**src/rtl/pwm_pkg.sv**
```systemverilog
// Shared PWM definitions: fade FSM state type, default period and duty width,
// and a counter-width helper used by the PWM timing blocks.
package pwm_pkg;

    localparam int PWM_PERIOD = 100;
    localparam int PWM_W      = 16;

    typedef enum logic [1:0] {
        IDLE,
        HOLD,
        STEP,
        DONE
    } fade_state_t;

    function automatic int cnt_width(input int n);
        return (n > 1) ? $clog2(n) : 1;
    endfunction

endpackage

```
**src/rtl/pwm_period_timer.sv**
```systemverilog
// PWM period counter: counts 0..PERIOD-1 while enabled, clears on clr.
// Ports: clk, reset_n (async low), clr, en in; wrap out (last count, enabled).
module pwm_period_timer
    import pwm_pkg::*;
#(
    parameter int PERIOD = PWM_PERIOD
) (
    input  logic clk,
    input  logic reset_n,
    input  logic clr,
    input  logic en,
    output logic wrap
);

    localparam int CW = cnt_width(PERIOD);
    localparam logic [CW-1:0] LAST = CW'(PERIOD - 1);

    logic [CW-1:0] cnt;

    assign wrap = en && !clr && (cnt == LAST);

    always_ff @(posedge clk or negedge reset_n) begin
        if (!reset_n) begin
            cnt <= '0;
        end else if (clr) begin
            cnt <= '0;
        end else if (en) begin
            cnt <= (cnt == LAST) ? '0 : cnt + CW'(1);
        end
    end

endmodule

```
**src/rtl/pwm_fade_ctrl.sv**
```systemverilog
// Duty fader for a PWM generator: ramps duty_out toward a target in fixed steps,
// one step every hold_periods PWM periods. In: clk, reset_n, start, abort,
// target_duty, step, hold_periods. Out: duty_out, update, busy, done.
module pwm_fade_ctrl
    import pwm_pkg::*;
#(
    parameter int PERIOD = PWM_PERIOD,
    parameter int W      = PWM_W
) (
    input  logic         clk,
    input  logic         reset_n,
    input  logic         start,
    input  logic         abort,
    input  logic [W-1:0] target_duty,
    input  logic [W-1:0] step,
    input  logic [7:0]   hold_periods,
    output logic [W-1:0] duty_out,
    output logic         update,
    output logic         busy,
    output logic         done
);

    localparam int WP = W + 1;
    localparam logic [W:0] PMAX = WP'(PERIOD);

    fade_state_t state, state_n;

    logic [W-1:0] tgt_q;
    logic [W-1:0] step_q;
    logic [7:0]   hold_q;
    logic [7:0]   hcnt;
    logic         wrap;
    logic         last_hold;
    logic [W:0]   up_sum;
    logic [W:0]   dn_gap;
    logic [W-1:0] nxt_duty;
    logic [W-1:0] tgt_in;

    pwm_period_timer #(
        .PERIOD (PERIOD)
    ) u_timer (
        .clk     (clk),
        .reset_n (reset_n),
        .clr     (state != HOLD),
        .en      (state == HOLD),
        .wrap    (wrap)
    );

    assign tgt_in    = ({1'b0, target_duty} > PMAX) ? PMAX[W-1:0]
                                                    : target_duty;
    assign last_hold = (hcnt == hold_q - 8'd1);

    // Next duty saturates at the target in either direction; the extra
    // bit keeps the sum and the gap from wrapping.
    always_comb begin
        up_sum   = {1'b0, duty_out} + {1'b0, step_q};
        dn_gap   = {1'b0, duty_out} - {1'b0, tgt_q};
        nxt_duty = tgt_q;
        if (tgt_q > duty_out) begin
            if (up_sum < {1'b0, tgt_q}) begin
                nxt_duty = up_sum[W-1:0];
            end
        end else if (dn_gap > {1'b0, step_q}) begin
            nxt_duty = duty_out - step_q;
        end
    end

    always_ff @(posedge clk or negedge reset_n) begin
        if (!reset_n) begin
            state <= IDLE;
        end else begin
            state <= state_n;
        end
    end

    always_comb begin
        state_n = state;
        unique case (state)
            IDLE: begin
                if (start) state_n = HOLD;
            end
            HOLD: begin
                if (abort || (tgt_q == duty_out)) begin
                    state_n = DONE;
                end else if (wrap && last_hold) begin
                    state_n = STEP;
                end
            end
            STEP: begin
                if (abort || (nxt_duty == tgt_q)) begin
                    state_n = DONE;
                end else begin
                    state_n = HOLD;
                end
            end
            DONE: begin
                state_n = IDLE;
            end
            default: begin
                state_n = IDLE;
            end
        endcase
    end

    always_ff @(posedge clk or negedge reset_n) begin
        if (!reset_n) begin
            tgt_q    <= '0;
            step_q   <= '0;
            hold_q   <= '0;
            hcnt     <= '0;
            duty_out <= '0;
            update   <= 1'b0;
            busy     <= 1'b0;
            done     <= 1'b0;
        end else begin
            update <= 1'b0;
            done   <= (state == DONE);
            busy   <= (state_n != IDLE);

            if ((state == IDLE) && start) begin
                tgt_q  <= tgt_in;
                step_q <= (step == '0) ? W'(1) : step;
                hold_q <= (hold_periods == 8'd0) ? 8'd1 : hold_periods;
            end

            if ((state == STEP) && !abort) begin
                duty_out <= nxt_duty;
                update   <= (nxt_duty != duty_out);
            end

            if (state != HOLD) begin
                hcnt <= '0;
            end else if (wrap) begin
                hcnt <= last_hold ? 8'd0 : hcnt + 8'd1;
            end
        end
    end

endmodule
```
**config.mk**
```make
export PLATFORM = ihp-sg13g2
export DESIGN_NAME = pwm_fade_ctrl
export DESIGN_NICKNAME = d
export VERILOG_FILES = /design/src/rtl/pwm_pkg.sv /design/src/rtl/pwm_period_timer.sv /design/src/rtl/pwm_fade_ctrl.sv
export SDC_FILE = /design/constraint.sdc
export NUM_CORES = 1
export LEC_CHECK = 0
export BUFFER_PORTS_ARGS = -buffer_cell sg13g2_buf_2
export CAP_MARGIN = 15
export CORE_ASPECT_RATIO = 0.5
export CORE_UTILIZATION = 37
export DETAILED_ROUTE_END_ITERATION = 6
export PLACE_DENSITY = 0.56
export SYNTH_ARGS = -nofsm -noshare
export SYNTH_HDL_FRONTEND = slang
export SYNTH_SLANG_ARGS = --single-unit
```
**constraint.sdc**
```tcl
create_clock -name clk -period 2.9 [get_ports clk]
set_input_delay 0.435 -clock clk [delete_from_list [all_inputs] [get_ports clk]]
set_output_delay 0.435 -clock clk [all_outputs]
set_load 0.005 [all_outputs]
```
**ihp-sg13g2_excerpts/config.mk**
```make
# From ihp-sg13g2/config.mk (excerpt)
# A value set with ?= is a default, which the design's own settings replace.
export DONT_USE_CELLS += \
sg13g2_lgcp_1 \
sg13g2_sighold \
sg13g2_slgcp_1 \
sg13g2_dfrbp_2
export IO_PLACER_V ?= Metal2
export IO_PLACER_H ?= Metal3
export CORE_MARGIN ?= 17.5
export PLACE_DENSITY ?= 0.65
export MIN_ROUTING_LAYER    ?= Metal2
export MAX_ROUTING_LAYER    ?= Metal5
```
**ihp-sg13g2_excerpts/tech.lef**
```lef
# From ihp-sg13g2/lef/sg13g2_tech.lef (excerpt)
LAYER Metal1
  TYPE ROUTING ;
  DIRECTION HORIZONTAL ;
  PITCH 0.42 ;
  WIDTH 0.16 ;
END Metal1
LAYER Metal2
  TYPE ROUTING ;
  DIRECTION VERTICAL ;
  PITCH 0.48 ;
  WIDTH 0.20 ;
END Metal2
LAYER Metal3
  TYPE ROUTING ;
  DIRECTION HORIZONTAL ;
  PITCH 0.42 ;
  WIDTH 0.20 ;
END Metal3
LAYER Metal4
  TYPE ROUTING ;
  DIRECTION VERTICAL ;
  PITCH 0.48 ;
  WIDTH 0.20 ;
END Metal4
LAYER Metal5
  TYPE ROUTING ;
  DIRECTION HORIZONTAL ;
  PITCH 0.42 ;
  WIDTH 0.20 ;
END Metal5
# From ihp-sg13g2/lef/sg13g2_stdcell.lef (excerpt)
SITE CoreSite
  CLASS CORE ;
  SIZE 0.48 BY 3.78 ;
END CoreSite
```
**ihp-sg13g2_excerpts/setRC.tcl**
```tcl
# From ihp-sg13g2/setRC.tcl (excerpt)
# Resistance in kohm and capacitance in pF, per um of wire. Final timing uses extracted values instead.
set_layer_rc -layer Metal2 -resistance 2.53519E-03 -capacitance 1.69121E-04
set_layer_rc -layer Metal3 -resistance 1.54329E-03 -capacitance 1.82832E-04
set_layer_rc -layer Metal4 -resistance 6.31424E-04 -capacitance 1.66454E-04
set_layer_rc -layer Metal5 -resistance 6.84051E-04 -capacitance 8.57431E-05
set_wire_rc -signal -resistance 2.07259E-03 -capacitance 1.73072E-04
set_wire_rc -clock -resistance 2.48603E-03 -capacitance 1.44812E-04
```
**ihp-sg13g2_excerpts/cells.lib**
```liberty
/* Parts of the Liberty data used for synthesis and timing (excerpt, values as in the source). It
   holds, for a selection of cell families, the type with the most instances after synthesis of run
   1. Some cells of the worst setup path after layout of run 1 are included. Some of that path's
   arcs have their delay table, with only the index points near the path's slews and loads. Where
   several tables fit an arc's edges, the slowest sets its delay; tables that set no delay on this
   path are left out. Everything else is left out. */
/* ihp-sg13g2/lib/sg13g2_stdcell_typ_1p20V_25C.lib */
library (sg13g2_stdcell_typ_1p20V_25C) {
  delay_model : table_lookup;
  capacitive_load_unit (1,pf);
  leakage_power_unit : "1pW";
  time_unit : "1ns";
  voltage_unit : "1V";
  nom_temperature : 25;
  nom_voltage : 1.2;
  operating_conditions (sg13g2_stdcell_typ_1p20V_25C) {
    process : 1;
    temperature : 25;
    voltage : 1.2;
  }
  lu_table_template (TIMING_DELAY_7x7ds1) {
    variable_1 : input_net_transition;
    variable_2 : total_output_net_capacitance;
  }
  cell (sg13g2_a21oi_1) {
    area : 9.072;
    cell_leakage_power : 114.477;
    pin (Y) {
      direction : "output";
      function : "!((A1*A2)+B1)";
    }
    pin (A1) {
      direction : "input";
      capacitance : 0.00301392;
    }
    pin (A2) {
      direction : "input";
      capacitance : 0.00304949;
    }
    pin (B1) {
      direction : "input";
      capacitance : 0.00287829;
    }
  }
  cell (sg13g2_a22oi_1) {
    area : 10.8486;
    pin (Y) {
      direction : "output";
      function : "!((A1*A2)+(B1*B2))";
      timing () {
        related_pin : "B2";
        timing_sense : negative_unate;
        timing_type : combinational;
        when : "(A1 * !A2)";
        cell_fall (TIMING_DELAY_7x7ds1) {
          index_1 ("0.0186, 0.0966, 0.174");
          index_2 ("0.001, 0.0234");
          values ( \
            "0.0346027, 0.128508", \
            "0.0598503, 0.170419", \
            "0.0741788, 0.206527" \
          );
        }
      }
    }
    pin (A1) {
      direction : "input";
      capacitance : 0.00310361;
    }
    pin (A2) {
      direction : "input";
      capacitance : 0.00309569;
    }
    pin (B1) {
      direction : "input";
      capacitance : 0.00303787;
    }
    pin (B2) {
      direction : "input";
      capacitance : 0.00301539;
    }
  }
  cell (sg13g2_buf_2) {
    area : 9.072;
    pin (X) {
      direction : "output";
      function : "A";
      timing () {
        related_pin : "A";
        timing_sense : positive_unate;
        timing_type : combinational;
        cell_rise (TIMING_DELAY_7x7ds1) {
          index_1 ("0.0966, 0.174");
          index_2 ("0.001, 0.0468");
          values ( \
            "0.0935084, 0.164723", \
            "0.117733, 0.190429" \
          );
        }
      }
    }
    pin (A) {
      direction : "input";
      capacitance : 0.00261926;
    }
  }
  cell (sg13g2_dfrbpq_1) {
    area : 48.9888;
    cell_leakage_power : 510.516;
    pin (Q) {
      direction : "output";
      function : "IQ";
      timing () {
        related_pin : "CLK";
        timing_sense : non_unate;
        timing_type : rising_edge;
        cell_rise (TIMING_DELAY_7x7ds1) {
          index_1 ("0.0186, 0.0966, 0.174");
          index_2 ("0.001, 0.0234, 0.039");
          values ( \
            "0.156312, 0.221556, 0.264872", \
            "0.193883, 0.259702, 0.303134", \
            "0.219552, 0.28525, 0.328671" \
          );
        }
      }
    }
    pin (CLK) {
      direction : "input";
      capacitance : 0.00276968;
    }
    pin (D) {
      direction : "input";
      capacitance : 0.00141962;
    }
    pin (RESET_B) {
      direction : "input";
      capacitance : 0.00508666;
    }
    ff (IQ,IQN) {
      clear : "RESET_B'";
      clocked_on : "CLK";
      next_state : "D";
    }
  }
  cell (sg13g2_nand2_1) {
    area : 7.2576;
    cell_leakage_power : 81.2456;
    pin (Y) {
      direction : "output";
      function : "!(A*B)";
    }
    pin (A) {
      direction : "input";
      capacitance : 0.00288593;
    }
    pin (B) {
      direction : "input";
      capacitance : 0.00297812;
    }
  }
  cell (sg13g2_nor2_1) {
    area : 7.2576;
    cell_leakage_power : 82.9235;
    pin (Y) {
      direction : "output";
      function : "!(A+B)";
    }
    pin (A) {
      direction : "input";
      capacitance : 0.00304068;
    }
    pin (B) {
      direction : "input";
      capacitance : 0.00291906;
    }
  }
  cell (sg13g2_o21ai_1) {
    area : 9.072;
    cell_leakage_power : 126.64;
    pin (Y) {
      direction : "output";
      function : "!((A1+A2)*B1)";
    }
    pin (A1) {
      direction : "input";
      capacitance : 0.00337155;
    }
    pin (A2) {
      direction : "input";
      capacitance : 0.0033406;
    }
    pin (B1) {
      direction : "input";
      capacitance : 0.00320963;
    }
  }
  cell (sg13g2_or4_1) {
    area : 14.5152;
    pin (X) {
      direction : "output";
      function : "(A+B+C+D)";
      timing () {
        related_pin : "C";
        timing_sense : positive_unate;
        timing_type : combinational;
        cell_fall (TIMING_DELAY_7x7ds1) {
          index_1 ("0.0966, 0.174");
          index_2 ("0.001, 0.0234");
          values ( \
            "0.191865, 0.279143", \
            "0.213231, 0.301363" \
          );
        }
      }
    }
    pin (A) {
      direction : "input";
      capacitance : 0.00258785;
    }
    pin (B) {
      direction : "input";
      capacitance : 0.00249715;
    }
    pin (C) {
      direction : "input";
      capacitance : 0.00246439;
    }
    pin (D) {
      direction : "input";
      capacitance : 0.00238229;
    }
  }
}
```
== Cells and area after synthesis of run 1, for the excerpt's cell types ==
Instances and area
  o21ai_1: count 94, area 852.8 um^2
  nor2_1: count 84, area 609.6 um^2
  nand2_1: count 70, area 508.0 um^2
  dfrbpq_1: count 67, area 3282.2 um^2
  a21oi_1: count 53, area 480.8 um^2
  a22oi_1: count 28, area 303.8 um^2
  buf_2: count 6, area 54.4 um^2
  or4_1: count 3, area 43.5 um^2
  types not in the excerpt (34): count 439, area 5056.7 um^2
  all cells: count 844, area 11192.0 um^2

== Slew, load and delay along the final worst setup path of run 1 ==
Loads are pin plus wire capacitance. Wire resistance can move a delay away from a plain table lookup.
Start of the path
  path type: flip-flop to flip-flop
  launch clock arrival: 0.2940 ns
Arc by arc
  dfrbpq_1: pins CLK -> Q, transitions rise -> rise, input wire delay 0.0000 ns, slew at the input 0.0283 ns, output load 0.0260 pF, arc delay 0.2333 ns
  buf_2: pins A -> X, transitions rise -> rise, input wire delay 0.0006 ns, slew at the input 0.1115 ns, output load 0.0336 pF, arc delay 0.1489 ns
  a22oi_1: pins B2 -> Y, transitions rise -> fall, input wire delay 0.0002 ns, slew at the input 0.0790 ns, output load 0.0110 pF, arc delay 0.1018 ns
  or4_1: pins C -> X, transitions fall -> fall, input wire delay 0.0001 ns, slew at the input 0.0987 ns, output load 0.0134 pF, arc delay 0.2408 ns
  a22oi_1: pins A2 -> Y, transitions fall -> rise, input wire delay 0.0001 ns, slew at the input 0.0750 ns, output load 0.0115 pF, arc delay 0.1458 ns
  a21oi_1: pins A1 -> Y, transitions rise -> fall, input wire delay 0.0002 ns, slew at the input 0.1338 ns, output load 0.0092 pF, arc delay 0.1198 ns
  xor2_1: pins B -> X, transitions fall -> rise, input wire delay 0.0001 ns, slew at the input 0.0867 ns, output load 0.0196 pF, arc delay 0.1877 ns
  buf_1: pins A -> X, transitions rise -> rise, input wire delay 0.0001 ns, slew at the input 0.1860 ns, output load 0.0060 pF, arc delay 0.1211 ns
  a21oi_1: pins A2 -> Y, transitions rise -> fall, input wire delay 0.0001 ns, slew at the input 0.0395 ns, output load 0.0051 pF, arc delay 0.0690 ns
  a22oi_1: pins B1 -> Y, transitions fall -> rise, input wire delay 0.0000 ns, slew at the input 0.0694 ns, output load 0.0173 pF, arc delay 0.1753 ns
  a21oi_2: pins A2 -> Y, transitions rise -> fall, input wire delay 0.0003 ns, slew at the input 0.1784 ns, output load 0.0190 pF, arc delay 0.1350 ns
  o21ai_1: pins A1 -> Y, transitions fall -> rise, input wire delay 0.0002 ns, slew at the input 0.0977 ns, output load 0.0139 pF, arc delay 0.1884 ns
  buf_1: pins A -> X, transitions rise -> rise, input wire delay 0.0002 ns, slew at the input 0.1718 ns, output load 0.0117 pF, arc delay 0.1350 ns
  o21ai_1: pins A2 -> Y, transitions rise -> fall, input wire delay 0.0002 ns, slew at the input 0.0592 ns, output load 0.0084 pF, arc delay 0.0845 ns
  a22oi_1: pins B1 -> Y, transitions fall -> rise, input wire delay 0.0001 ns, slew at the input 0.0784 ns, output load 0.0058 pF, arc delay 0.1100 ns
  nand4_1: pins A -> Y, transitions rise -> fall, input wire delay 0.0001 ns, slew at the input 0.0936 ns, output load 0.0096 pF, arc delay 0.1539 ns
  nor4_2: pins C -> Y, transitions fall -> rise, input wire delay 0.0001 ns, slew at the input 0.1475 ns, output load 0.0090 pF, arc delay 0.1753 ns
  a21oi_2: pins A2 -> Y, transitions rise -> fall, input wire delay 0.0001 ns, slew at the input 0.1445 ns, output load 0.0027 pF, arc delay 0.0841 ns
At the end point
  data arrival time: 2.9064 ns
  data required time: 3.0728 ns
  path slack: 0.1664 ns

==> results, run 1 <==
- The run finished, with violations left.
- The checks that failed: fanout limit.
- The count of nets left with antenna violations once routing finished came out at 0.
- The floorplan die height is 158.0 µm.
- For the pin with the worst max-slew slack, the measured transition is 448.4 ps.
- No sink is reached through more buffers than the 2 on the longest clock path.
- The path class of the lowest-slack min-delay path is register to register.
- After synthesis the cells add up to 11,190 µm².
- For this run, the number of Yosys warnings is 1.
- The setup TNS is 0 ps.
- Across every metal layer, demand over resource in global routing totals 0.08041.
- The synthesized design spends more area on one cell type than any other, namely sg13g2_dfrbpq_1.
- For the worst setup path, the data arrival time is 2910 ps.
- The maximum fanout along the worst path is 6.
- The final layout contains routed wiring with a total length of 26,770 µm.
- The worst hold slack is between 200 and 300 ps.
- Of the available clock period, the critical path in the final layout requires 0.9426.
- Static timing analysis puts the maximum clock frequency at 365.8 MHz.
- In this run the tool buffered the top-level ports with 62 buffer cells.
- In the post-synthesis netlist, the biggest area contributors are sg13g2_dfrbpq_1 (29%), sg13g2_o21ai_1 (7.6%), sg13g2_nor2_1 (5.4%), sg13g2_mux2_1 (5.0%), sg13g2_nand2_1 (4.5%).
- STA classifies the critical path endpoint as a register.
- The max-fanout violation count is 1.
- The commonest register cell after synthesis is sg13g2_dfrbpq_1.
- The number of H-tree levels is 4.
- Routability-driven placement finished with a final weighted congestion of roughly 0.51.
- The number of global-route vias before repair is 6,113.
- The detailed-placement wirelength estimate is 21,490 µm.
- The number of clock sinks is 67.
- The routed layout has 6,269 vias.
- The initial antenna violation count was 0.
- The post-CTS clock slew at the launch and capture registers of the worst setup and hold paths is 30 ps.
- The count of inserted antenna diode cells is 0.
- The number of hold buffers added after cts is 0.
- A synthesized cell averages 13.26 µm².
- Counting instances in the post-synthesis netlist gives the leading cell types as sg13g2_o21ai_1 (94), sg13g2_nor2_1 (84), sg13g2_nand2_1 (70), sg13g2_dfrbpq_1 (67), sg13g2_a21oi_1 (53).
- In the routed design, unresolved DRC markers number 0.
- Synthesis inferred 67 register bits.
- The I/O pin count is 63.
- The number of unique standard cell types used by synthesis is 42.
- Once routing completed, OpenROAD measured the worst setup slack at 166.4 ps.
- Across the run, the number of max-cap violations was 0.
- The most frequent cell after synthesis is sg13g2_o21ai_1.
- The number of nets in the synthesized netlist is 888.
- Clock tree synthesis inserted a total of 17 buffers.
- The first global-routing pass estimated 41,150 µm of wire.
- The required time of the critical path is 3070 ps.
- Of the post-synthesis cell area, the dominant cell type holds 0.2933.
- The count of TritonRoute iterations in the first routing pass is 5.
- The filler cell count in the final layout is around 1,900.
- The portion of the post-synthesis area used by sequential elements is 0.2933.
- The final period demand of the worst path is between 2000 and 3000 ps.
- The synthesis-to-layout area growth is 11.41%.
- The floorplan has 32 rows.
- On the final layout, the worst clock skew is ~6.4 ps.
- The number of tap instances is 0.
- The number of max-slew violations in the final report is 0.
- The count of final hold-check violations is 0.
- The root buffer cell chosen for the clock tree is sg13g2_buf_8.
- In this run the standard cell core region covers 29,670 µm².
- Headroom to the max-slew limit came out at 0.8212.
- The cell count after synthesis came out at 844.
- The worst setup path is launched from a register.
- The critical path is of the register to register type.
- In the final layout, the share of cells above drive strength 1 is 0.1343.
- After the last flow step, the layout net total stands at 986.
- Setup repair after global routing left no endpoint under its margin.
- Dividing the detail-routed wire length by the instance count gives 28.09 µm.
- The worst-skew pair later-pin latency is 300 ps.
- The worst-case setup slack after placement is 91.13 ps.
- The initial DRC count is between 400 and 500.
- After global routing the overflow that remains totals 0.
- The starting density of the core is 0.3773.
- The die covers 44,390 µm².
- The floorplan die width is about 280 µm.
- Setup violations remaining at the end of the flow were counted as 0.
- Entering global routing, the biggest net connects 17 pins.
- TritonCTS built the clock tree.
- After detailed routing, the number of vias per cell comes to about 6.6.
worst paths after layout:
kind,depth (start not counted),start,end,slack (ps)
max reg2reg,17,duty_out[0]$_DFFE_PN0P_,update$_DFF_PN0_,170
min in group asynchronous,1,reset_n,duty_out[14]$_DFFE_PN0P_,400
min,1,u_timer.cnt[0]$_DFF_PN0_,u_timer.cnt[0]$_DFF_PN0_,280
min reg2reg,1,u_timer.cnt[0]$_DFF_PN0_,u_timer.cnt[0]$_DFF_PN0_,280
max,17,duty_out[0]$_DFFE_PN0P_,update$_DFF_PN0_,170
max in group asynchronous,4,reset_n,hcnt[7]$_DFFE_PN0P_,1860
cells in the final DEF, fill, tap and decap left out, types with 2 or more instances in the layout:
| cell type | n |
|---|---|
| sg13g2_a22oi_1 | 28 |
| sg13g2_nor3_2 | 2 |
| sg13g2_mux2_2 | 5 |
| sg13g2_nand4_1 | 17 |
| sg13g2_nor4_2 | 3 |
| sg13g2_nor2b_1 | 22 |
| sg13g2_buf_1 | 80 |
| sg13g2_and4_1 | 3 |
| sg13g2_nor4_1 | 16 |
| sg13g2_and2_1 | 19 |
| sg13g2_a21o_1 | 18 |
| sg13g2_nand3_1 | 21 |
| sg13g2_dfrbpq_1 | 63 |
| sg13g2_inv_2 | 3 |
| sg13g2_mux2_1 | 31 |
| sg13g2_dfrbpq_2 | 4 |
| sg13g2_nand3b_1 | 6 |
| sg13g2_nor3_1 | 29 |
| sg13g2_a221oi_1 | 15 |
| sg13g2_o21ai_1 | 94 |
| sg13g2_nor2_2 | 4 |
| sg13g2_a21oi_1 | 53 |
| sg13g2_nand2b_1 | 23 |
| sg13g2_buf_8 | 4 |
| sg13g2_xnor2_1 | 35 |
| sg13g2_or2_1 | 9 |
| sg13g2_and4_2 | 2 |
| sg13g2_or2_2 | 4 |
| sg13g2_xor2_1 | 26 |
| sg13g2_inv_1 | 56 |
| sg13g2_or3_1 | 4 |
| sg13g2_nand2_1 | 70 |
| sg13g2_buf_2 | 69 |
| sg13g2_nand2_2 | 3 |
| sg13g2_a21oi_2 | 3 |
| sg13g2_or4_1 | 3 |
| sg13g2_nor2_1 | 83 |
| sg13g2_buf_16 | 16 |
| sg13g2_or4_2 | 2 |
cells by family after synthesis:
family                    synth area share
buffers and inverters              0.09986
and+or+nand+nor                     0.2785
muxes                              0.05917
AOI/OAI and AO/OA                   0.1901
DFF                                 0.2933
xor gates and xnor gates           0.07911
layout make-up:
cell class                      instances  area, µm²  area share
Multi-Input combinational cell        657       6813      0.5463
Sequential cell                        67       3290      0.2638
Timing Repair Buffer                  153       1292      0.1036
Clock buffer                           17      749.3     0.06009
Inverter                               46      255.8     0.02051
Clock inverter                         13      70.76    0.005674
through the flow:
stage	utilization	area, µm²	cells
2_1_floorplan	-	11190	844
3_3_place_gp	0.3864	11460	905
3_5_place_dp	0.3864	11460	905
4_1_cts	0.4140	12280	935
5_1_grt	0.4203	12470	953
6_report	0.4203	12470	953
worst max-delay path: stages (launching register included):
cell and delay [ps]:
sg13g2_dfrbpq_1 230, sg13g2_buf_2 150, sg13g2_a22oi_1 100, sg13g2_or4_1 240, sg13g2_a22oi_1 150, sg13g2_a21oi_1 120, sg13g2_xor2_1 190, sg13g2_buf_1 120
sg13g2_a21oi_1 70, sg13g2_a22oi_1 180, sg13g2_a21oi_2 130, sg13g2_o21ai_1 190, sg13g2_buf_1 130, sg13g2_o21ai_1 80, sg13g2_a22oi_1 110, sg13g2_nand4_1 150
sg13g2_nor4_2 180, sg13g2_a21oi_2 80
state kept, by name, summed over array words and instances, names as in the netlist:
signal and count:
done 1, busy 1, state 2, hcnt 8, update 1, step_q 16
tgt_q 7, duty_out 16, u_timer.cnt 7, hold_q 8
timing repair:
item	4_1_cts	5_1_grt
resized for setup	0	13
setup buffers	0	18
setup endpoints to repair	0	12
metal layers:
metal	wire, µm	share of wire	global-route usage
Metal5	0	0	0
Metal4	944	0.035	0.001943
Metal3	12150	0.45	0.1285
Metal2	13680	0.51	0.2010
Power of run 1 is not shown: default switching activity piles up to over one toggle a cycle in this logic, so the estimate is an artifact.
==> run 2: changes to the inputs <==
--- a/config.mk
+++ b/config.mk
@@ -8,6 +8,7 @@
 export BUFFER_PORTS_ARGS = -buffer_cell sg13g2_buf_2
 export CAP_MARGIN = 15
 export CORE_ASPECT_RATIO = 0.5
+export CORE_MARGIN = 35
 export CORE_UTILIZATION = 37
 export DETAILED_ROUTE_END_ITERATION = 6
 export PLACE_DENSITY = 0.56
==> run 2 against run 1 <==
  * The run still ends with fanout limit unresolved
  * Non-clock buffer count decreased by 1
  * Critical endpoint unchanged
  * First-iteration DRC count decreased by 38%
  * Core utilization increased by 1.2 points
  * Global-route usage decreased by 2.1 points
  * Register-to-register slack about the same
  * Maximum frequency decreased by 0.19%
  * Design area decreased by 0.17%
  * Flip-flop and latch count unchanged
  * Final cell count decreased by 0.10%
  * Largest cell class unchanged
==> results, run 2 (synthesis results as in run 1) <==
- The checks that failed: fanout limit.
- For this configuration, the core starts out at a cell density of 0.3887.
- Based on the critical path, the design can be clocked at up to ~370 MHz.
- The first global-routing pass estimated 42,180 µm of wire.
- The max-fanout violation count is 1.
- Data on the critical path is required at its endpoint by 3070 ps.
- The count of inserted antenna diode cells is 0.
- The congestion estimate from routability-driven global placement came to 0.5035.
- The count of final hold-check violations is 0.
- The worst path arrival time is 2910 ps.
- The initial DRC count is 269.
- The root buffer cell chosen for the clock tree is sg13g2_buf_8.
- Setup violations remaining at the end of the flow were counted as 0.
- The layout has approximately 1,800 filler cells.
- The number of max-slew violations in the final report is 0.
- The worst path needs 2739 ps of the cycle, external delays included.
- The number of cell rows is 31.
- The critical path is of the register to register type.
- Global routing finished with a remaining overflow of 0.
- Of the cells placed in the final design, the portion with a size suffix greater than 1 is 0.1324.
- The floorplan die height is 193.0 µm.
- The number of remaining DRC errors is 0.
- The initial antenna violation count is 0.
- The tool flagged a number of max-cap violations equal to 0.
- For the worst-skew pair, the clock arrives at the later sink with an insertion delay of 300 ps.
- In the final layout, the registers with the most flip-flops are duty_out: 16 flops, step_q: 16 flops.
- The post-CTS clock slew at the launch and capture registers of the worst setup and hold paths is 30 ps.
- The die covers 60,980 µm².
- At the end of the flow the core is filled with cells to 0.4323.
- The flip-flop and latch area is 3284 µm².
- TritonCTS created 17 clock buffers.
- The count of TritonRoute iterations in the first routing pass is 4.
- The synthesis-to-layout area growth is 11.22%.
- The worst setup path is launched from a register.
- In the final layout, the multi-input gates occupy 6824 µm².
- For the pin with the worst max-slew slack, the measured transition is 398.1 ps.
- Summed over all nets, the half-perimeter wirelength after detailed placement is 22,460 µm.
- The area after detailed placement is 11,410 µm².
- The number of global-route vias before repair came to roughly 6,200.
- The H-tree generated during clock tree synthesis spans 4 levels.
- The floorplan core area is approximately 29,000 µm².
- The number of tap instances is 0.
- In the routed layout, each cell is associated on average with a via count of roughly 6.5.
- The TritonCTS clock tree is built.
- The clock tree skew after final layout is 9.414 ps.
- The floorplan step set the die width to 316.0 µm.
- The path class of the tightest hold or removal check is register to register.
- The flow ran to the end, but the final reports show violations.
- The I/O pin count is 63.
- The overall routing resource usage is 0.05986.
- The count of port buffers added during placement is 62.
- The category of the worst setup path capture point is a register.
- The worst pin sits at a relative slew slack of 0.8412.
- In this run the deepest clock path goes through 2 buffers.
- The final routed wire length divided by cell count is 29.31 µm.
- Along the worst hold path, the cell count comes to 1.
- Entering global routing, the biggest net connects 17 pins.
- Leaving out fill and tap cells, the most frequent cell in the layout is sg13g2_o21ai_1.
- At the end of the flow, the number of nets in the layout was 985.
- The final wirelength is between 20,000 and 30,000 µm.
- The number of cells on the worst reg-to-reg path is 17.
- The number of clock sinks is 67.
- The share of the clock period used by the worst path after layout is 0.9444.
- The library cells used most frequently in the layout, excluding fill and tap cells, are sg13g2_o21ai_1 (94), sg13g2_nor2_1 (84), sg13g2_buf_1 (80).
- After routing the design area is 12,450 µm².
- In this run the worst path has a maximum fanout of 6.
- The total via count in the routed design is 6,214.
- The count of nets left with antenna violations after detail routing is 0.
run 2: final timing paths:
path                                          start                        to  slack (ps)
setup reg to reg               tgt_q[0]$_DFFE_PN0P_          update$_DFF_PN0_         160
hold reg to reg            u_timer.cnt[0]$_DFF_PN0_  u_timer.cnt[0]$_DFF_PN0_         280
setup / recovery               tgt_q[0]$_DFFE_PN0P_          update$_DFF_PN0_         160
max in group asynchronous                   reset_n  duty_out[10]$_DFFE_PN0P_        1990
hold / removal             u_timer.cnt[0]$_DFF_PN0_  u_timer.cnt[0]$_DFF_PN0_         280
min in group asynchronous                   reset_n   duty_out[0]$_DFFE_PN0P_         590
run 2: repair_timing:
item                       4_1_cts  5_1_grt
setup endpoints to repair        0        3
setup buffers                    0       22
resized for setup                0       12
hold buffers                     0        0
run 2: stage by stage:
step / std cells / setup slack [ps] / TNS, ps / hold WS [ps]
global placement: 900 / 64.88 / 0 / 268.7
detailed placement: 900 / 56.52 / 0 / 270.1
floorplan: 844 / 368.7 / 0 / 255.7
CTS: 930 / 44.95 / 0 / 268.7
finish: 952 / 161.2 / 0 / 278.4
global route: 952 / -33.20 / -33.20 / 286.4
run 2: cell type report:
class | count | area share
Multi-Input combinational cell | 657 | 0.5482
Sequential cell | 67 | 0.2638
Timing Repair Buffer | 152 | 0.1016
Clock buffer | 17 | 0.06020
Inverter | 46 | 0.02055
Clock inverter | 13 | 0.005684
run 2: metal layers:
| metal | vias up | global-route usage | wire length, µm |
|---|---|---|---|
| Metal1 | 3166 | - | - |
| Metal2 | 2873 | 0.1452 | 14490 |
| Metal3 | 168 | 0.09737 | 12250 |
| Metal4 | 7 | 0.002113 | 1130 |
| Metal5 | - | 0 | 39 |
run 2: worst max-delay path: stages (launching register included):
cell and delay (ps):
sg13g2_dfrbpq_1 230, sg13g2_nor2b_2 180, sg13g2_a221oi_1 120, sg13g2_o21ai_1 190
sg13g2_buf_2 160, sg13g2_o21ai_1 110, sg13g2_buf_1 90, sg13g2_mux2_1 140
sg13g2_o21ai_1 90, sg13g2_a221oi_1 150, sg13g2_nand3b_1 160, sg13g2_buf_1 140
sg13g2_a21oi_2 140, sg13g2_nor2_2 90, sg13g2_a221oi_1 200, sg13g2_nand4_1 210
sg13g2_nor4_2 140, sg13g2_a21oi_2 80
Power of run 2 is left out for the same reason.
==> run 3: changes to the inputs <==
--- a/config.mk
+++ b/config.mk
@@ -6,8 +6,7 @@
 export NUM_CORES = 1
 export LEC_CHECK = 0
 export BUFFER_PORTS_ARGS = -buffer_cell sg13g2_buf_2
-export CAP_MARGIN = 15
-export CORE_ASPECT_RATIO = 0.5
+export CAP_MARGIN = 0
 export CORE_MARGIN = 35
 export CORE_UTILIZATION = 37
 export DETAILED_ROUTE_END_ITERATION = 6
==> run 3 against run 2 <==
  * The flow still finishes with violations (fanout limit)
  * Final cell count is 0.84% lower
  * Critical path depth is 1 lower
  * Highest routed layer is now Metal4
  * Sequential share of layout area up 0.22 points
==> results, run 3 (synthesis results as in run 1) <==
- The terminus of the critical flop-to-flop path is update$_DFF_PN0_.
- The initial utilization of the core area, before any placement, comes to 0.3787.
- The end of the critical path is update$_DFF_PN0_.
- In this run the cell area measured after placement is 11,440 µm².
- The floorplan has 45 rows.
- The clock tree skew after final layout is 10.95 ps.
- The final reports fail on fanout limit.
- Measured against its own limit, the worst slew margin works out to 0.8226.
- The total stage count of the critical path is 16.
- In the global route stage, overall resource usage came out at 0.06061.
- For the worst-skew pair, the clock arrives at the later sink with an insertion delay of 310 ps.
- The worst path needs 2725 ps of the cycle, external delays included.
- The tree built by TritonCTS fans out to 67 sinks.
- The global placement routability congestion is 0.5288.
- The tool flagged a number of max-cap violations equal to 0.
- Setup violations remaining at the end of the flow were counted as 0.
- The number of global-route vias before repair is between 5,000 and 6,000.
- The worst-case setup slack after placement is around 95 ps.
- The worst setup path is captured at a register.
- The startpoint identified for the worst register-to-register timing path is duty_out[0]$_DFFE_PN0P_.
- The library cell used as clock root buffer is sg13g2_buf_8.
- The maximum operating frequency is 367.0 MHz.
- The number of tap instances is 0.
- The number of remaining DRC errors is 0.
- The post-CTS clock slew at the launch and capture registers of the worst setup and hold paths is 30 ps.
- The die is 243.9 µm wide.
- The count of inserted antenna diode cells is 0.
- The number of clock buffers added by TritonCTS is 17.
- The post-route standard cell area excluding fillers is 12,340 µm².
- The required time of the critical path is 3080 ps.
- The floorplan core area is 29,560 µm².
- The critical path is of the register to register type.
- The number of H-tree levels is 4.
- The share of the clock period used by the worst path after layout is 0.9397.
- In this run the remaining antenna-violating nets after routing total 0.
- Leaving out fill and tap cells, the most frequent cell in the layout is sg13g2_o21ai_1.
- The synthesis-to-layout area growth is 10.23%.
- The floorplan die area is 59,500 µm².
- The cell type of the slowest stage on the worst timing path is sg13g2_or4_1.
- The largest registers in the layout are duty_out: 16 flops, step_q: 16 flops.
- The initial antenna violation count is 0.
- The via density per instance is 6.387.
- The number of max-slew violations in the final report is 0.
- The maximum fanout along the worst path is 7.
- The tightest hold path in the finished design has a slack of 286.8 ps.
- The total overflow left after global routing is 0.
- TritonCTS built the clock tree.
- The I/O pin count is 63.
- The first-pass GRT wire length is between 40,000 and 50,000 µm.
- For the pin with the worst max-slew slack, the measured transition is 444.9 ps.
- The min-delay analysis places its worst path in the category register to register.
- The fraction of final layout cells with drive strength greater than 1 is 0.1197.
- The flow ran to the end, but the final reports show violations.
- The worst setup path is launched from a register.
- Walking the worst path, the cells encountered are buf_1, a22oi_1, or4_1, a22oi_1, a21oi_1, xor2_1, buf_1, a21oi_1, a22oi_1, a21oi_2, o21ai_1, or2_2, mux2_1, nand4_1, nor4_2, a21oi_2.
- The number of buffers and inverters on the critical path is 2.
- The setup slack after layout is between 150 and 200 ps.
- In this run the worst setup path begins at duty_out[0]$_DFFE_PN0P_.
- The count of final hold-check violations is 0.
- The number of cells on the worst reg-to-reg path is 16.
- For flop-to-flop paths, the worst setup slack is 170 ps.
- In this run the tool buffered the top-level ports with 62 buffer cells.
- The final wirelength is approximately 27,000 µm.
- The library cells used most frequently in the layout, excluding fill and tap cells, are sg13g2_o21ai_1 (94), sg13g2_nor2_1 (84), sg13g2_buf_1 (78).
- The dominant cell type by count on the critical path is sg13g2_a22oi_1.
- The largest single stage delay on the critical path is 250 ps.
- The dominant delay contributor by cell family on the critical path is compound AO/OA/AOI/OAI gates.
- The first TritonRoute pass finished after 5 iterations.
- The pin count of the biggest net entering global routing is 17.
- Measured on the finished design, the core utilization comes to 0.4174.
- The worst path arrival time is 2900 ps.
- The first routing iteration left between 200 and 300 violations.
- The total via count in the routed design is 6,029.
- The max-fanout violation count came to 1.
- The number of buffers between clock root and the deepest sink is 2.
- The final routed wire length divided by cell count is roughly 29 µm.
- The floorplan die height is around 240 µm.
- Summed over all nets, the half-perimeter wirelength after detailed placement is 22,130 µm.
- The final layout net count is 977.
[run 3: changes by cell type in the layout (fill, tap and decap cells not counted), sizes merged]
cell  before  now
buf      169  161
[run 3: worst min-delay path by stage]
stage                                  start                  endpoint  slack, ps  depth (start not counted)
global route                        step[11]    step_q[11]$_DFFE_PN0P_        260                          3
CTS                                 step[11]    step_q[11]$_DFFE_PN0P_        260                          3
global placement    u_timer.cnt[0]$_DFF_PN0_  u_timer.cnt[0]$_DFF_PN0_        270                          1
finish              u_timer.cnt[0]$_DFF_PN0_  u_timer.cnt[0]$_DFF_PN0_        290                          1
floorplan           u_timer.cnt[0]$_DFF_PN0_  u_timer.cnt[0]$_DFF_PN0_        260                          1
detailed placement  u_timer.cnt[0]$_DFF_PN0_  u_timer.cnt[0]$_DFF_PN0_        280                          1
[run 3: worst reg2reg max path: cells and delay by family (launching register included)]
kind                      cells  stage delay, ps
DFF                           1             210
buffers and inverters         2             280
muxes                         1             140
and+or+nand+nor               4             750
AOI/OAI and AO/OA             8            1070
xor gates and xnor gates      1             160
[run 3: cell type report]
type,count,area (µm²)
inverters,46,255.8
repair buffers,144,1185
flip-flops and latches,67,3282
fillers,1912,17220
clock buffers,17,749.3
clock inverters,13,70.76
multi-input cells,657,6795
[run 3: repair_timing]
| item | CTS | global route |
|---|---|---|
| setup buffers | 0 | 10 |
| gates resized for setup | 0 | 1 |
| endpoints found under the setup margin | 0 | 3 |
| endpoints found under the hold margin | 0 | 0 |
| hold buffers | 0 | 0 |
[run 3: per-stage QoR]
step           cells  TNS, ps
2_1_floorplan    844        0
5_1_grt          944   -16.66
6_report         944        0
3_3_place_gp     904        0
4_1_cts          934        0
3_5_place_dp     904        0
[run 3: per-layer routing]
metal	wire (µm)	track usage
Metal2	13240	0.1436
Metal3	12590	0.1028
Metal5	0	0
Metal4	1170	0
Power of run 3 is left out for the same reason.
